## config.mk

```make
export PLATFORM = asap7
export DESIGN_NAME = execute_pipe
export DESIGN_NICKNAME = d
export VERILOG_FILES = /design/src/rtl/beta_pkg.sv /design/src/rtl/alu.sv /design/src/rtl/mul_iter.sv /design/src/rtl/execute_pipe.sv
export SDC_FILE = /design/constraint.sdc
export NUM_CORES = 1
export LEC_CHECK = 0
export ABC_AREA = 0
export BUFFER_PORTS_ARGS = -buffer_cell BUFx2_ASAP7_75t_R
export CORE_MARGIN = 1.2
export CORE_UTILIZATION = 64
export CORNER = TC
export DETAILED_ROUTE_END_ITERATION = 8
export PLACE_DENSITY_LB_ADDON = 0.25
export RECOVER_POWER = 50
export SLEW_MARGIN = 20
export SYNTH_ARGS = -nofsm -noshare
export SYNTH_HDL_FRONTEND = slang
export SYNTH_SLANG_ARGS = --single-unit
```

## constraint.sdc

```tcl
# times in ps, capacitances in fF
create_clock -name clk -period 860 [get_ports clk]
set_clock_uncertainty 15 [all_clocks]
set_input_delay 0 -clock clk [delete_from_list [all_inputs] [get_ports clk]]
set_output_delay 0 -clock clk [all_outputs]
set_load 5 [all_outputs]
```

## src/rtl/beta_pkg.sv

```systemverilog
// rtl/beta_pkg.sv - Beta opcodes, ALU function selects, special instruction words and decode helpers
package beta_pkg;

  localparam logic [5:0] OP_LD    = 6'b011000;
  localparam logic [5:0] OP_ST    = 6'b011001;
  localparam logic [5:0] OP_JMP   = 6'b011011;
  localparam logic [5:0] OP_BEQ   = 6'b011100;
  localparam logic [5:0] OP_BNE   = 6'b011101;
  localparam logic [5:0] OP_LDR   = 6'b011111;
  localparam logic [5:0] OP_MUL   = 6'b100010;
  localparam logic [5:0] OP_MULC  = 6'b110010;

  localparam logic [1:0] ALU_MUX_ARITH = 2'b00;
  localparam logic [1:0] ALU_MUX_BOOL  = 2'b01;
  localparam logic [1:0] ALU_MUX_SHIFT = 2'b10;
  localparam logic [1:0] ALU_MUX_CMP   = 2'b11;

  // ADD(R31,R31,R31) and BNE(R31,0,XP)
  localparam logic [31:0] INST_NOP        = 32'h83FF_F800;
  localparam logic [31:0] INST_BNE_EXCEPT = 32'h77DF_0000;

  typedef enum logic [1:0] {IDLE, HOLD, MUL} exec_state_t;
  typedef enum logic [1:0] {Y_ALU, Y_LINK, Y_MUL} y_sel_t;

  // Register and constant forms (10xxxx / 11xxxx) share the low four opcode bits.
  function automatic logic op_legal(input logic [5:0] op, input logic mul_en);
    logic ok;
    ok = 1'b0;
    if (op[5]) begin
      case (op[3:0])
        4'b0000, 4'b0001, 4'b0100, 4'b0101, 4'b0110,
        4'b1000, 4'b1001, 4'b1010, 4'b1011,
        4'b1100, 4'b1101, 4'b1110: ok = 1'b1;
        4'b0010:                   ok = mul_en;
        default:                   ok = 1'b0;
      endcase
    end else begin
      case (op)
        OP_LD, OP_ST, OP_JMP, OP_BEQ, OP_BNE, OP_LDR: ok = 1'b1;
        default:                                      ok = 1'b0;
      endcase
    end
    return ok;
  endfunction

  // Bool selects are truth tables indexed by {a,b}; 1010 passes b through.
  function automatic logic [5:0] alu_fn(input logic [5:0] op);
    logic [5:0] fn;
    fn = {ALU_MUX_ARITH, 4'b0000};
    if (op[5]) begin
      case (op[3:0])
        4'b0001: fn = {ALU_MUX_ARITH, 4'b0001};
        4'b0100: fn = {ALU_MUX_CMP,   4'b0001};
        4'b0101: fn = {ALU_MUX_CMP,   4'b0010};
        4'b0110: fn = {ALU_MUX_CMP,   4'b0011};
        4'b1000: fn = {ALU_MUX_BOOL,  4'b1000};
        4'b1001: fn = {ALU_MUX_BOOL,  4'b1110};
        4'b1010: fn = {ALU_MUX_BOOL,  4'b0110};
        4'b1011: fn = {ALU_MUX_BOOL,  4'b1001};
        4'b1100: fn = {ALU_MUX_SHIFT, 4'b0000};
        4'b1101: fn = {ALU_MUX_SHIFT, 4'b0001};
        4'b1110: fn = {ALU_MUX_SHIFT, 4'b0011};
        default: fn = {ALU_MUX_ARITH, 4'b0000};
      endcase
    end else if (op == OP_LDR) begin
      fn = {ALU_MUX_BOOL, 4'b1010};
    end
    return fn;
  endfunction

endpackage

```

## src/rtl/alu.sv

```systemverilog
// rtl/alu.sv - Combinational Beta ALU: arithmetic, compare, boolean truth table and shifts
module alu
  import beta_pkg::*;
#(
  parameter int XLEN = 32
) (
  input  logic [5:0]      fn,
  input  logic [XLEN-1:0] a,
  input  logic [XLEN-1:0] b,
  output logic [XLEN-1:0] y
);
  localparam int SW = $clog2(XLEN);

  logic [SW-1:0] sh;
  logic [3:0]    tt;
  logic          eq;
  logic          lt;

  assign sh = b[SW-1:0];
  assign tt = fn[3:0];
  assign eq = (a == b);
  assign lt = ($signed(a) < $signed(b));

  always_comb begin
    y = '0;
    case (fn[5:4])
      ALU_MUX_ARITH: y = fn[0] ? (a - b) : (a + b);
      ALU_MUX_BOOL: begin
        for (int i = 0; i < XLEN; i++) y[i] = tt[{a[i], b[i]}];
      end
      ALU_MUX_SHIFT: begin
        case (fn[1:0])
          2'b00:   y = a << sh;
          2'b01:   y = a >> sh;
          default: y = $signed(a) >>> sh;
        endcase
      end
      default: begin
        case (fn[1:0])
          2'b01:   y = {{(XLEN-1){1'b0}}, eq};
          2'b10:   y = {{(XLEN-1){1'b0}}, lt};
          2'b11:   y = {{(XLEN-1){1'b0}}, lt | eq};
          default: y = '0;
        endcase
      end
    endcase
  end
endmodule

```

## src/rtl/mul_iter.sv

```systemverilog
// rtl/mul_iter.sv - Iterative shift-add multiplier, MUL_STEP_BITS multiplier bits per cycle, low XLEN bits kept
module mul_iter #(
  parameter int XLEN          = 32,
  parameter int MUL_STEP_BITS = 1
) (
  input  logic            clk,
  input  logic            rst,
  input  logic            start,
  input  logic            abort,
  input  logic [XLEN-1:0] a,
  input  logic [XLEN-1:0] b,
  output logic            done,
  output logic [XLEN-1:0] result
);
  localparam int STEPS = XLEN / MUL_STEP_BITS;
  localparam int CW    = $clog2(STEPS + 1);

  logic [CW-1:0]   cnt_q;
  logic [XLEN-1:0] acc_q;
  logic [XLEN-1:0] mcand_q;
  logic [XLEN-1:0] mplier_q;
  logic [XLEN-1:0] partial;

  always_comb begin
    partial = '0;
    for (int i = 0; i < MUL_STEP_BITS; i++) begin
      if (mplier_q[i]) partial = partial + (mcand_q << i);
    end
  end

  always_ff @(posedge clk) begin
    if (rst) begin
      cnt_q    <= '0;
      acc_q    <= '0;
      mcand_q  <= '0;
      mplier_q <= '0;
    end else if (start) begin
      cnt_q    <= CW'(STEPS);
      acc_q    <= '0;
      mcand_q  <= a;
      mplier_q <= b;
    end else if (abort) begin
      cnt_q <= '0;
    end else if (cnt_q != '0) begin
      acc_q    <= acc_q + partial;
      mcand_q  <= mcand_q << MUL_STEP_BITS;
      mplier_q <= mplier_q >> MUL_STEP_BITS;
      cnt_q    <= cnt_q - CW'(1);
    end
  end

  assign done   = (cnt_q == '0);
  assign result = acc_q;
endmodule

```

## src/rtl/execute_pipe.sv

```systemverilog
// rtl/execute_pipe.sv - Beta execute stage: one-slot valid/ready, ALU decode, exceptions, class flags
// Optional feature macro: EXECUTE_MUL_EN enables the iterative MUL/MULC path.
module execute_pipe
  import beta_pkg::*;
#(
  parameter int XLEN          = 32,
  parameter int MUL_STEP_BITS = 1
) (
  input  logic            clk,
  input  logic            rst,
  input  logic            in_valid,
  output logic            in_ready,
  input  logic            exc_in,
  input  logic            flush,
  input  logic [XLEN-1:0] pc,
  input  logic [XLEN-1:0] a,
  input  logic [XLEN-1:0] b,
  input  logic [XLEN-1:0] d,
  input  logic [31:0]     ir,
  output logic            out_valid,
  input  logic            out_ready,
  output logic [XLEN-1:0] pc_next,
  output logic [XLEN-1:0] d_next,
  output logic [31:0]     ir_next,
  output logic [XLEN-1:0] y_next,
  output logic            op_ld_or_ldr,
  output logic            op_st,
  output logic            op_br_or_jmp,
  output logic            busy
);
`ifdef EXECUTE_MUL_EN
  localparam logic MUL_EN = 1'b1;
`else
  localparam logic MUL_EN = 1'b0;
`endif

  exec_state_t     state_q, state_d;
  logic [XLEN-1:0] pc_q, a_q, b_q, d_q;
  logic [31:0]     ir_q;
  logic [5:0]      fn_q;
  y_sel_t          ysel_q;
  logic            ld_q, st_q, br_q;

  logic [5:0]      opcode;
  logic            legal, keep, is_mul_op, capture, start_mul, mul_done;
  logic [31:0]     cap_ir;
  logic            cap_ld, cap_st, cap_br;
  y_sel_t          cap_ysel;
  logic [XLEN-1:0] alu_y, mul_y;

  assign opcode    = ir[31:26];
  assign legal     = op_legal(opcode, MUL_EN);
  assign is_mul_op = (opcode == OP_MUL) || (opcode == OP_MULC);
  assign in_ready  = (state_q == IDLE) || ((state_q == HOLD) && out_ready);
  assign capture   = in_valid && in_ready;
  assign start_mul = capture && is_mul_op && legal && !exc_in;

  // Excepted and illegal instructions carry no class flags; y becomes the link pc.
  always_comb begin
    keep   = legal && !exc_in;
    cap_ir = exc_in ? INST_NOP : (legal ? ir : INST_BNE_EXCEPT);
    cap_ld = keep && ((opcode == OP_LD) || (opcode == OP_LDR));
    cap_st = keep && (opcode == OP_ST);
    cap_br = keep && ((opcode == OP_JMP) || (opcode == OP_BEQ) || (opcode == OP_BNE));
    if (!keep || cap_br)  cap_ysel = Y_LINK;
    else if (is_mul_op)   cap_ysel = Y_MUL;
    else                  cap_ysel = Y_ALU;
  end

  // A capture replaces the slot even under flush; flush otherwise empties it.
  always_comb begin
    state_d = state_q;
    if (capture) begin
      state_d = start_mul ? MUL : HOLD;
    end else if (flush) begin
      state_d = IDLE;
    end else begin
      case (state_q)
        HOLD:    if (out_ready) state_d = IDLE;
        MUL:     if (mul_done)  state_d = HOLD;
        default: state_d = state_q;
      endcase
    end
  end

  always_ff @(posedge clk) begin
    if (rst) begin
      state_q <= IDLE;
      pc_q    <= '0;
      a_q     <= '0;
      b_q     <= '0;
      d_q     <= '0;
      ir_q    <= INST_NOP;
      fn_q    <= '0;
      ysel_q  <= Y_ALU;
      ld_q    <= 1'b0;
      st_q    <= 1'b0;
      br_q    <= 1'b0;
    end else begin
      state_q <= state_d;
      if (capture) begin
        pc_q   <= pc;
        a_q    <= a;
        b_q    <= b;
        d_q    <= d;
        ir_q   <= cap_ir;
        fn_q   <= alu_fn(opcode);
        ysel_q <= cap_ysel;
        ld_q   <= cap_ld;
        st_q   <= cap_st;
        br_q   <= cap_br;
      end
    end
  end

  alu #(.XLEN(XLEN)) u_alu (
    .fn (fn_q),
    .a  (a_q),
    .b  (b_q),
    .y  (alu_y)
  );

`ifdef EXECUTE_MUL_EN
  mul_iter #(.XLEN(XLEN), .MUL_STEP_BITS(MUL_STEP_BITS)) u_mul (
    .clk    (clk),
    .rst    (rst),
    .start  (start_mul),
    .abort  (flush),
    .a      (a),
    .b      (b),
    .done   (mul_done),
    .result (mul_y)
  );
  assign busy = (state_q == MUL);
`else
  assign mul_done = 1'b0;
  assign mul_y    = '0;
  assign busy     = 1'b0;
`endif

  assign out_valid    = (state_q == HOLD);
  assign pc_next      = pc_q;
  assign d_next       = d_q;
  assign ir_next      = ir_q;
  assign op_ld_or_ldr = ld_q && out_valid;
  assign op_st        = st_q && out_valid;
  assign op_br_or_jmp = br_q && out_valid;

  always_comb begin
    case (ysel_q)
      Y_LINK:  y_next = pc_q;
      Y_MUL:   y_next = mul_y;
      default: y_next = alu_y;
    endcase
  end
endmodule

```

## asap7_excerpts/config.mk

```make
# Some lines of asap7/config.mk
# The design's config.mk overrides what is set with ?=.
export DONT_USE_CELLS          = *x1p*_ASAP7* *xp*_ASAP7*
export DONT_USE_CELLS          += SDF* ICG*
export PLACE_DENSITY ?= 0.60
export MIN_ROUTING_LAYER       ?= M2
export MIN_CLK_ROUTING_LAYER   ?= M4
export MAX_ROUTING_LAYER       ?= M7
```

## asap7_excerpts/tech.lef

```lef
# Some lines of asap7/lef/asap7_tech_1x_201209.lef
LAYER M2
  TYPE ROUTING ;
  DIRECTION HORIZONTAL ;
  WIDTH 0.018 ;
  PITCH 0.045 0.036 ;
END M2
LAYER M3
  TYPE ROUTING ;
  DIRECTION VERTICAL ;
  PITCH 0.036 ;
  WIDTH 0.018 ;
END M3
LAYER M4
  TYPE ROUTING ;
  DIRECTION HORIZONTAL ;
  PITCH 0.048 ;
  WIDTH 0.024 ;
END M4
LAYER M5
  TYPE ROUTING ;
  DIRECTION VERTICAL ;
  PITCH 0.048 ;
  WIDTH 0.024 ;
END M5
LAYER M6
  TYPE ROUTING ;
  DIRECTION HORIZONTAL ;
  PITCH 0.064 ;
  WIDTH 0.032 ;
END M6
LAYER M7
  TYPE ROUTING ;
  DIRECTION VERTICAL ;
  PITCH 0.064 ;
  WIDTH 0.032 ;
  TYPE ROUTING ;
  DIRECTION VERTICAL ;
END M7
# Some lines of asap7/lef/asap7sc7p5t_28_R_1x_220121a.lef
SITE asap7sc7p5t
  CLASS CORE ;
  SIZE 0.054 BY 0.270 ;
END asap7sc7p5t
```

## asap7_excerpts/setRC.tcl

```tcl
# Some lines of asap7/setRC.tcl
# kohm/um and fF/um, for estimates until the routed wires are extracted.
set_layer_rc -layer M2 -resistance 4.62311E-02 -capacitance 1.84542E-01
set_layer_rc -layer M3 -resistance 3.63251E-02 -capacitance 1.53955E-01
set_layer_rc -layer M4 -resistance 2.03083E-02 -capacitance 1.89434E-01
set_layer_rc -layer M5 -resistance 1.93005E-02 -capacitance 1.71593E-01
set_layer_rc -layer M6 -resistance 1.18619E-02 -capacitance 1.76146E-01
set_layer_rc -layer M7 -resistance 1.25311E-02 -capacitance 1.47030E-01
set_wire_rc -signal -resistance 3.23151E-02 -capacitance 1.73323E-01
set_wire_rc -clock -resistance 5.13971E-02 -capacitance 1.44549E-01
```

## asap7_excerpts/cells.lib

```liberty
/* An excerpt, not the whole library; the values are those that the flow read. Cells: for some kinds
   of gate, the type with the most instances after synthesis. It also covers part of the worst setup
   path after synthesis. Some of that path's arcs have their delay table, in full. Of an arc's
   conditions, only those that set its delay on the path are kept. The other tables are samples, cut
   to their first index points. Units and nominal conditions, the same in each file, are given once.
   Other cells, attributes and tables are omitted. */
/* asap7/lib/NLDM/asap7sc7p5t_AO_RVT_TT_nldm_211120.lib.gz */
library (asap7sc7p5t_AO_RVT_TT_nldm_211120) {
  delay_model : table_lookup;
  capacitive_load_unit (1,ff);
  leakage_power_unit : "1pW";
  time_unit : "1ps";
  voltage_unit : "1V";
  input_threshold_pct_fall : 50;
  input_threshold_pct_rise : 50;
  nom_temperature : 25;
  nom_voltage : 0.7;
  output_threshold_pct_fall : 50;
  output_threshold_pct_rise : 50;
  slew_lower_threshold_pct_fall : 10;
  slew_lower_threshold_pct_rise : 10;
  slew_upper_threshold_pct_fall : 90;
  slew_upper_threshold_pct_rise : 90;
  operating_conditions (PVT_0P7V_25C) {
    process : 1;
    temperature : 25;
    voltage : 0.7;
  }
  cell (AO21x1_ASAP7_75t_R) {
    area : 0.08748;
    leakage_power () {
      value : 121.333;
    }
    pin (Y) {
      direction : output;
      function : "(A1 * A2) + (B)";
    }
    pin (A1) {
      direction : input;
      capacitance : 0.556025;
    }
    pin (A2) {
      direction : input;
      capacitance : 0.57002;
    }
    pin (B) {
      direction : input;
      capacitance : 0.570737;
    }
  }
}
/* asap7/lib/NLDM/asap7sc7p5t_INVBUF_RVT_TT_nldm_220122.lib.gz */
library (asap7sc7p5t_INVBUF_RVT_TT_nldm_211120) {
  cell (BUFx2_ASAP7_75t_R) {
    area : 0.0729;
    leakage_power () {
      value : 136.426;
    }
    pin (Y) {
      direction : output;
      function : "A";
    }
    pin (A) {
      direction : input;
      capacitance : 0.534279;
    }
  }
  cell (INVx1_ASAP7_75t_R) {
    area : 0.04374;
    leakage_power () {
      value : 51.1588;
    }
    pin (Y) {
      direction : output;
      function : "!A";
    }
    pin (A) {
      direction : input;
      capacitance : 0.619928;
    }
  }
}
/* asap7/lib/NLDM/asap7sc7p5t_OA_RVT_TT_nldm_211120.lib.gz */
library (asap7sc7p5t_OA_RVT_TT_nldm_211120) {
  lu_table_template (delay_template_7x7_x1) {
    variable_1 : input_net_transition;
    variable_2 : total_output_net_capacitance;
  }
  power_lut_template (power_template_7x7_x1) {
    variable_1 : input_transition_time;
    variable_2 : total_output_net_capacitance;
  }
  cell (OA211x2_ASAP7_75t_R) {
    area : 0.11664;
    leakage_power () {
      value : 158.446;
    }
    pin (Y) {
      direction : output;
      function : "(A1 * B * C) + (A2 * B * C)";
      timing () {
        related_pin : "C";
        timing_sense : positive_unate;
        timing_type : combinational;
        when : "(A1 * A2 * B)";
        cell_fall (delay_template_7x7_x1) {
          index_1 ("5, 10, 20, 40, 80, 160, 320");
          index_2 ("1.44, 2.88, 5.76, 11.52, 23.04, 46.08, 92.16");
          values ( \
            "37.0058, 41.0607, 47.5157, 58.1901, 77.7215, 115.512, 190.652", \
            "38.6479, 42.7264, 49.1665, 59.8445, 79.4002, 117.215, 192.336", \
            "42.104, 46.1781, 52.5883, 63.3702, 82.926, 120.724, 195.861", \
            "49.774, 53.8421, 60.2916, 71.0875, 90.6308, 128.458, 203.58", \
            "64.0913, 68.2256, 74.6866, 85.4773, 104.973, 142.811, 217.838", \
            "86.499, 91.0953, 98.195, 109.334, 129.061, 166.855, 241.953", \
            "118.42, 123.889, 131.769, 143.737, 163.894, 201.632, 276.585" \
          );
        }
      }
      internal_power () {
        related_pin : "C";
        when : "(!A1 * A2 * B)";
        rise_power (power_template_7x7_x1) {
          index_1 ("5, 10, 20");
          index_2 ("1.44, 2.88");
          values ( \
            "0.182451, 0.188444", \
            "0.18054, 0.186668", \
            "0.179179, 0.184837" \
          );
        }
      }
    }
    pin (A1) {
      direction : input;
      capacitance : 0.488092;
    }
    pin (A2) {
      direction : input;
      capacitance : 0.516908;
    }
    pin (B) {
      direction : input;
      capacitance : 0.393812;
    }
    pin (C) {
      direction : input;
      capacitance : 0.404454;
    }
  }
}
/* asap7/lib/NLDM/asap7sc7p5t_SEQ_RVT_TT_nldm_220123.lib */
library (asap7sc7p5t_SEQ_RVT_TT_nldm_220123) {
  lu_table_template (delay_template_7x7) {
    variable_1 : input_net_transition;
    variable_2 : total_output_net_capacitance;
  }
  cell (DFFHQNx1_ASAP7_75t_R) {
    area : 0.2916;
    pin (QN) {
      direction : output;
      function : "IQN";
      timing () {
        related_pin : "CLK";
        timing_sense : non_unate;
        timing_type : rising_edge;
        cell_fall (delay_template_7x7) {
          index_1 ("5, 10, 20, 40, 80, 160, 320");
          index_2 ("0.72, 1.44, 2.88, 5.76, 11.52, 23.04, 46.08");
          values ( \
            "45.3965, 50.6291, 58.9449, 71.3712, 92.0028, 130.155, 205.035", \
            "47.1353, 52.3665, 60.6831, 73.1098, 93.7363, 131.906, 206.78", \
            "50.4067, 55.6394, 63.9543, 76.3841, 97.0178, 135.181, 210.049", \
            "56.0443, 61.2689, 69.5821, 82.014, 102.663, 140.816, 215.688", \
            "63.7522, 69.0054, 77.3232, 89.7627, 110.403, 148.556, 223.446", \
            "74.2208, 79.4393, 87.7537, 100.194, 120.85, 159.017, 233.905", \
            "88.24, 93.4425, 101.744, 114.199, 134.848, 173.039, 247.907" \
          );
        }
      }
    }
    pin (CLK) {
      direction : input;
      capacitance : 0.474736;
    }
    pin (D) {
      direction : input;
      capacitance : 0.558822;
    }
    ff (IQN,IQNN) {
      clocked_on : "CLK";
      next_state : "!D";
    }
  }
}
/* asap7/lib/NLDM/asap7sc7p5t_SIMPLE_RVT_TT_nldm_211120.lib.gz */
library (asap7sc7p5t_SIMPLE_RVT_TT_nldm_211120) {
  lu_table_template (delay_template_7x7_x1) {
    variable_1 : input_net_transition;
    variable_2 : total_output_net_capacitance;
  }
  cell (OR2x2_ASAP7_75t_R) {
    area : 0.08748;
    leakage_power () {
      value : 150.186;
    }
    pin (Y) {
      direction : output;
      function : "(A) + (B)";
    }
    pin (A) {
      direction : input;
      capacitance : 0.506717;
    }
    pin (B) {
      direction : input;
      capacitance : 0.520764;
    }
  }
  cell (OR3x1_ASAP7_75t_R) {
    area : 0.08748;
    pin (Y) {
      direction : output;
      function : "(A) + (B) + (C)";
      timing () {
        related_pin : "C";
        timing_sense : positive_unate;
        timing_type : combinational;
        cell_fall (delay_template_7x7_x1) {
          index_1 ("5, 10, 20, 40, 80, 160, 320");
          index_2 ("0.72, 1.44, 2.88, 5.76, 11.52, 23.04, 46.08");
          values ( \
            "27.9606, 31.5357, 37.4773, 47.77, 66.8839, 104.335, 178.991", \
            "29.074, 32.6708, 38.621, 48.8835, 68.0187, 105.477, 180.134", \
            "31.1625, 34.7543, 40.6799, 50.9759, 70.111, 107.56, 182.219", \
            "34.8504, 38.4776, 44.4442, 54.7112, 73.8859, 111.315, 185.969", \
            "40.131, 43.9123, 50.0861, 60.5315, 79.814, 117.305, 191.944", \
            "47.9471, 51.9898, 58.5046, 69.3361, 88.8213, 126.511, 201.259", \
            "60.1479, 64.6324, 71.6151, 82.9485, 102.859, 140.383, 215.225" \
          );
        }
      }
    }
    pin (A) {
      direction : input;
      capacitance : 0.591509;
    }
    pin (B) {
      direction : input;
      capacitance : 0.553062;
    }
    pin (C) {
      direction : input;
      capacitance : 0.553348;
    }
  }
}
```

# [Use of the excerpt's cells after synthesis]
[synth_cells_by_type] cell_type="OA211x2" n=348 total_area_um2=40.591
[synth_cells_by_type] cell_type="INVx1" n=214 total_area_um2=9.360
[synth_cells_by_type] cell_type="OR2x2" n=211 total_area_um2=18.458
[synth_cells_by_type] cell_type="BUFx2" n=190 total_area_um2=13.851
[synth_cells_by_type] cell_type="AO21x1" n=188 total_area_um2=16.446
[synth_cells_by_type] cell_type="DFFHQNx1" n=171 total_area_um2=49.864
[synth_cells_by_type] cell_type="OR3x1" n=123 total_area_um2=10.760
[synth_cells_by_type] cell_type="types not in the excerpt (41)" n=942 total_area_um2=105.399
[synth_cells_by_type] cell_type="all cells" n=2387 total_area_um2=264.729

# [Worst setup path after synthesis, arc by arc]
# Ideal clock, no wire load.
[synth_path_start] path_type="register -> output" launch_clk_at_ps=0.0
[synth_arcs] cell_type="DFFHQNx1" pins="CLK to QN" edges="rise to fall" in_slew_ps=0.0 load_fF=6.13 arc_delay_ps=70.9
[synth_arcs] cell_type="INVx2" pins="A to Y" edges="fall to rise" in_slew_ps=55.4 load_fF=4.32 arc_delay_ps=27.3
[synth_arcs] cell_type="BUFx2" pins="A to Y" edges="rise to rise" in_slew_ps=31.9 load_fF=4.95 arc_delay_ps=33.1
[synth_arcs] cell_type="BUFx2" pins="A to Y" edges="rise to rise" in_slew_ps=25.8 load_fF=8.66 arc_delay_ps=39.0
[synth_arcs] cell_type="FAx1" pins="B to CON" edges="rise to fall" in_slew_ps=41.5 load_fF=1.48 arc_delay_ps=31.7
[synth_arcs] cell_type="MAJx2" pins="C to Y" edges="fall to fall" in_slew_ps=36.5 load_fF=0.96 arc_delay_ps=34.7
[synth_arcs] cell_type="MAJx2" pins="C to Y" edges="fall to fall" in_slew_ps=11.2 load_fF=1.63 arc_delay_ps=29.5
[synth_arcs] cell_type="OR3x1" pins="B to Y" edges="fall to fall" in_slew_ps=13.1 load_fF=1.02 arc_delay_ps=30.8
[synth_arcs] cell_type="AND2x2" pins="A to Y" edges="fall to fall" in_slew_ps=14.0 load_fF=1.68 arc_delay_ps=23.7
[synth_arcs] cell_type="OA21x2" pins="A1 to Y" edges="fall to fall" in_slew_ps=10.8 load_fF=1.08 arc_delay_ps=24.5
[synth_arcs] cell_type="OR3x1" pins="C to Y" edges="fall to fall" in_slew_ps=10.2 load_fF=0.98 arc_delay_ps=30.4
[synth_arcs] cell_type="OA211x2" pins="C to Y" edges="fall to fall" in_slew_ps=13.9 load_fF=0.96 arc_delay_ps=38.6
[synth_arcs] cell_type="XOR2x2" pins="B to Y" edges="fall to fall" in_slew_ps=14.0 load_fF=1.10 arc_delay_ps=27.8
[synth_arcs] cell_type="OAI21x1" pins="A1 to Y" edges="fall to rise" in_slew_ps=10.9 load_fF=5.00 arc_delay_ps=28.9
[synth_path_end] arrival_ps=471.1 required_time_ps=845.0 setup_slack_ps=373.9

==> impl_results.md <==
- Num CTS Buffers: 17
- Mapped Cells: 2387
- Dpl cell area: 277 µm²
- Initial Util: 65.4%
- Max Cap Violations: 1
- Kind of critical path: reg2out
- Leak pwr: 313 nW
- DR iter-0 viols: 1294
- Final Non-Filler Cells: 3403
- # setup viols final: 0
- Die width: 22.7 µm
- Synth Cell Area: 265 µm²
- Worst Setup SP: b_q[2]
- First-pass GRT wire length: 14200 µm
- Hold slack: 3.82 ps
- Adder-cell share of the synthesized area: 2.29%
- Part of the Yosys area used for sequential elements: 18.8%
- Yosys Warn Count: 1
- Total number of vias: 31400
- Clk buf depth: 2
- TritonCTS clock tree: built
- Setup crit start kind: flip-flop
- Diode count: 0
- Final min period: 719 ps
- Final HPWL from detailed placement: 6070 µm
- Core area: 405 µm²
- Largest family of logic cells by synthesized area: compound AO/OA/AOI/OAI gates
- Largest net degree at the start of global routing: 149
- Mapped Nets: 2555
- Status: complete, but fails checks
- Drt first pass iters: 5
- Io pins: 300
- Post-Route Setup TNS: 0 ps
- Final antenna-violating net count: 0
- # hold bufs at CTS: 536
- GRT Total Usage: 21.9%
- Slew HR: -81.5%
- Slew Viols, Final: 149
- Inst Count DP: 2642
- Final wirelength: 11300 µm
- Share of cells above drive strength 1: 61.0%
- Fillcell total: 1437
- Post-CTS setup buffer count: 0
- Cts repair resizes: 0
- Arrival @ worst endpoint: 704 ps
- Most common flop cell mapped by yosys: DFFHQNx1
- Gpl congestion: 0.691
- Cell with the most instances after synthesis: OA211x2
- Yosys cell types: 48
- Post-synthesis xor/xnor area fraction: 3.36%
- Wire per inst: 3.31 µm
- H-tree depth: 4
- Post-synthesis compound-gate area fraction: 39.5%
- DRC Markers: 0
- Design Area, Final: 337 µm²
- Synthesis-to-layout area growth: 27.2%
- CP max FO: 53
- Synth Register Bits: 171
- Worst Tran Pin Value: 581 ps
- Clock transition at path regs: 19 ps
- Pwr/cell area: 3120 nW/µm²
- Hold path start: d[10]
- RSZ-0062 raised after global routing: false
- Top cell type by total area after synthesis: DFFHQNx1
- Die area: 517 µm²
- Fmax: 1.39 GHz
- Vias in the first global route: 25000
- Clock Sinks: 171
- Fin. Hold Viols: 0
- Total grt overflow: 0
- Failing checks: capacitance limit, slew limit
- PortBufs: 298
- CP required: 845 ps
- Final Cycle Share: 83.6%
- Simple-gate portion of the synthesized area: 26.4%
- Avg Inst Size Synth: 0.111 µm²
- Final #Nets: 3410
- Total Power: 1.05 mW
- Crit Reg-Reg Startpoint: state_q[0]
- Vias per cell: 9.23
- # rows: 74
- Worst setup EP type: output pin
- Synth cell count leaders: 348 x OA211x2, 214 x INVx1, 211 x OR2x2
- VDD IR max: 1430 µV
- Die height: 22.7 µm
- Post-synthesis async set-or-reset flop share: 0%
- HP Class: in2reg
- Share of the synthesized area in the top cell type: 18.8%
- Clock Latency Late Sink: 99 ps
- Synth top area cells: DFFHQNx1 19%, OA211x2 15%, OR2x2 7.0%
- CTS root buffer: BUFx4
report_power, final:
| group | switching, mW | total, mW | internal, mW | leakage, nW |
|---|---|---|---|---|
| logic | 0.284 | 0.539 | 0.255 | 266 |
| registers | 0.0357 | 0.289 | 0.254 | 38.8 |
| clock network | 0.110 | 0.221 | 0.111 | 7.79 |
| total | 0.429 | 1.05 | 0.620 | 313 |
worst max-delay path: stages, from the launching register on:
cell      delay, ps
DFFHQNx2        145
INVx2            91
BUFx3            74
AND2x2           38
AO21x1           24
OR3x1            29
OA211x2          35
OA211x2          41
OA211x2          35
OAI21x1           9
AND3x2           32
BUFx2            28
cells in the final DEF (no fill, tap or decap), drive strengths merged, types with 7 or more instances in the layout:
| cell type | netlist | layout |
|---|---|---|
| BUF | 212 | 1069 |
| OA211 | 348 | 348 |
| INV | 216 | 224 |
| OR2 | 211 | 211 |
| AO21 | 188 | 188 |
| DFFHQN | 171 | 171 |
| NAND2 | 157 | 157 |
| OR3 | 123 | 123 |
| AND2 | 106 | 106 |
| OA21 | 98 | 98 |
| NOR2 | 87 | 87 |
| OAI21 | 67 | 67 |
| AND3 | 61 | 61 |
| MAJ | 43 | 43 |
| AOI21 | 37 | 37 |
| AO221 | 29 | 29 |
| XOR2 | 28 | 28 |
| AO22 | 28 | 28 |
| XNOR2 | 27 | 27 |
| AO32 | 23 | 23 |
| AOI211 | 22 | 22 |
| AOI22 | 15 | 15 |
| AND4 | 15 | 15 |
| AO211 | 10 | 10 |
| OR4 | 8 | 8 |
| OAI22 | 7 | 7 |
| OA22 | 7 | 7 |
worst paths after layout:
| check | to | slack, ps | cells after the start |
|---|---|---|---|
| setup / recovery | y_next[19] | 141 | 11 |
| hold / removal | d_next[10] | 4 | 7 |
| setup reg to reg | ir_next[3] | 222 | 8 |
| hold reg to reg | br_q | 64 | 2 |
state kept, by name, summed over array words and instances (netlist names):
name	cells
st_q	1
ld_q	1
pc_next	32
state_q	1
fn_q	6
br_q	1
d_next	32
a_q	32
ir_next	32
b_q	32
ysel_q	1
through the flow:
| step | worst slack (ps) | util [%] |
|---|---|---|
| after floorplan | 374 | - |
| after global placement | 274 | 68.4 |
| after detailed placement | 269 | 68.4 |
| after CTS | 161 | 79.6 |
| after global routing | 136 | 83.2 |
| final | 141 | 83.2 |
layer usage:
layer | global-route usage, % | routed length [µm]
M4 | 11.6 | 2540
M2 | 45.6 | 2740
M6 | 0.229 | 46
M3 | 43.1 | 5120
M5 | 6.97 | 807
M7 | 0 | 16
area by class of cell:
cell class | instances | area, µm² | share of cell area (%)
repair buffers | 1048 | 77.4 | 23.0
clock inverters | 11 | 1.81 | 0.537
inverters | 216 | 9.54 | 2.83
tie cells | 1 | 0.0437 | 0.0130
multi-input cells | 1787 | 189 | 56.3
flip-flops and latches | 171 | 50.0 | 14.8
well taps | 148 | 4.32 | 1.28
clock buffers | 21 | 4.24 | 1.26
cell families (layout without fill, tap and decap cells):
group / Yosys count / count (layout)
xor gates and xnor gates: 55 / 55
adders and majority gates: 45 / 45
DFF: 171 / 171
AOI/OAI and AO/OA: 902 / 902
buffers and inverters: 428 / 1296
and+or+nand+nor: 785 / 785
other: 1 / 1
(Power assumes the default switching activity.)
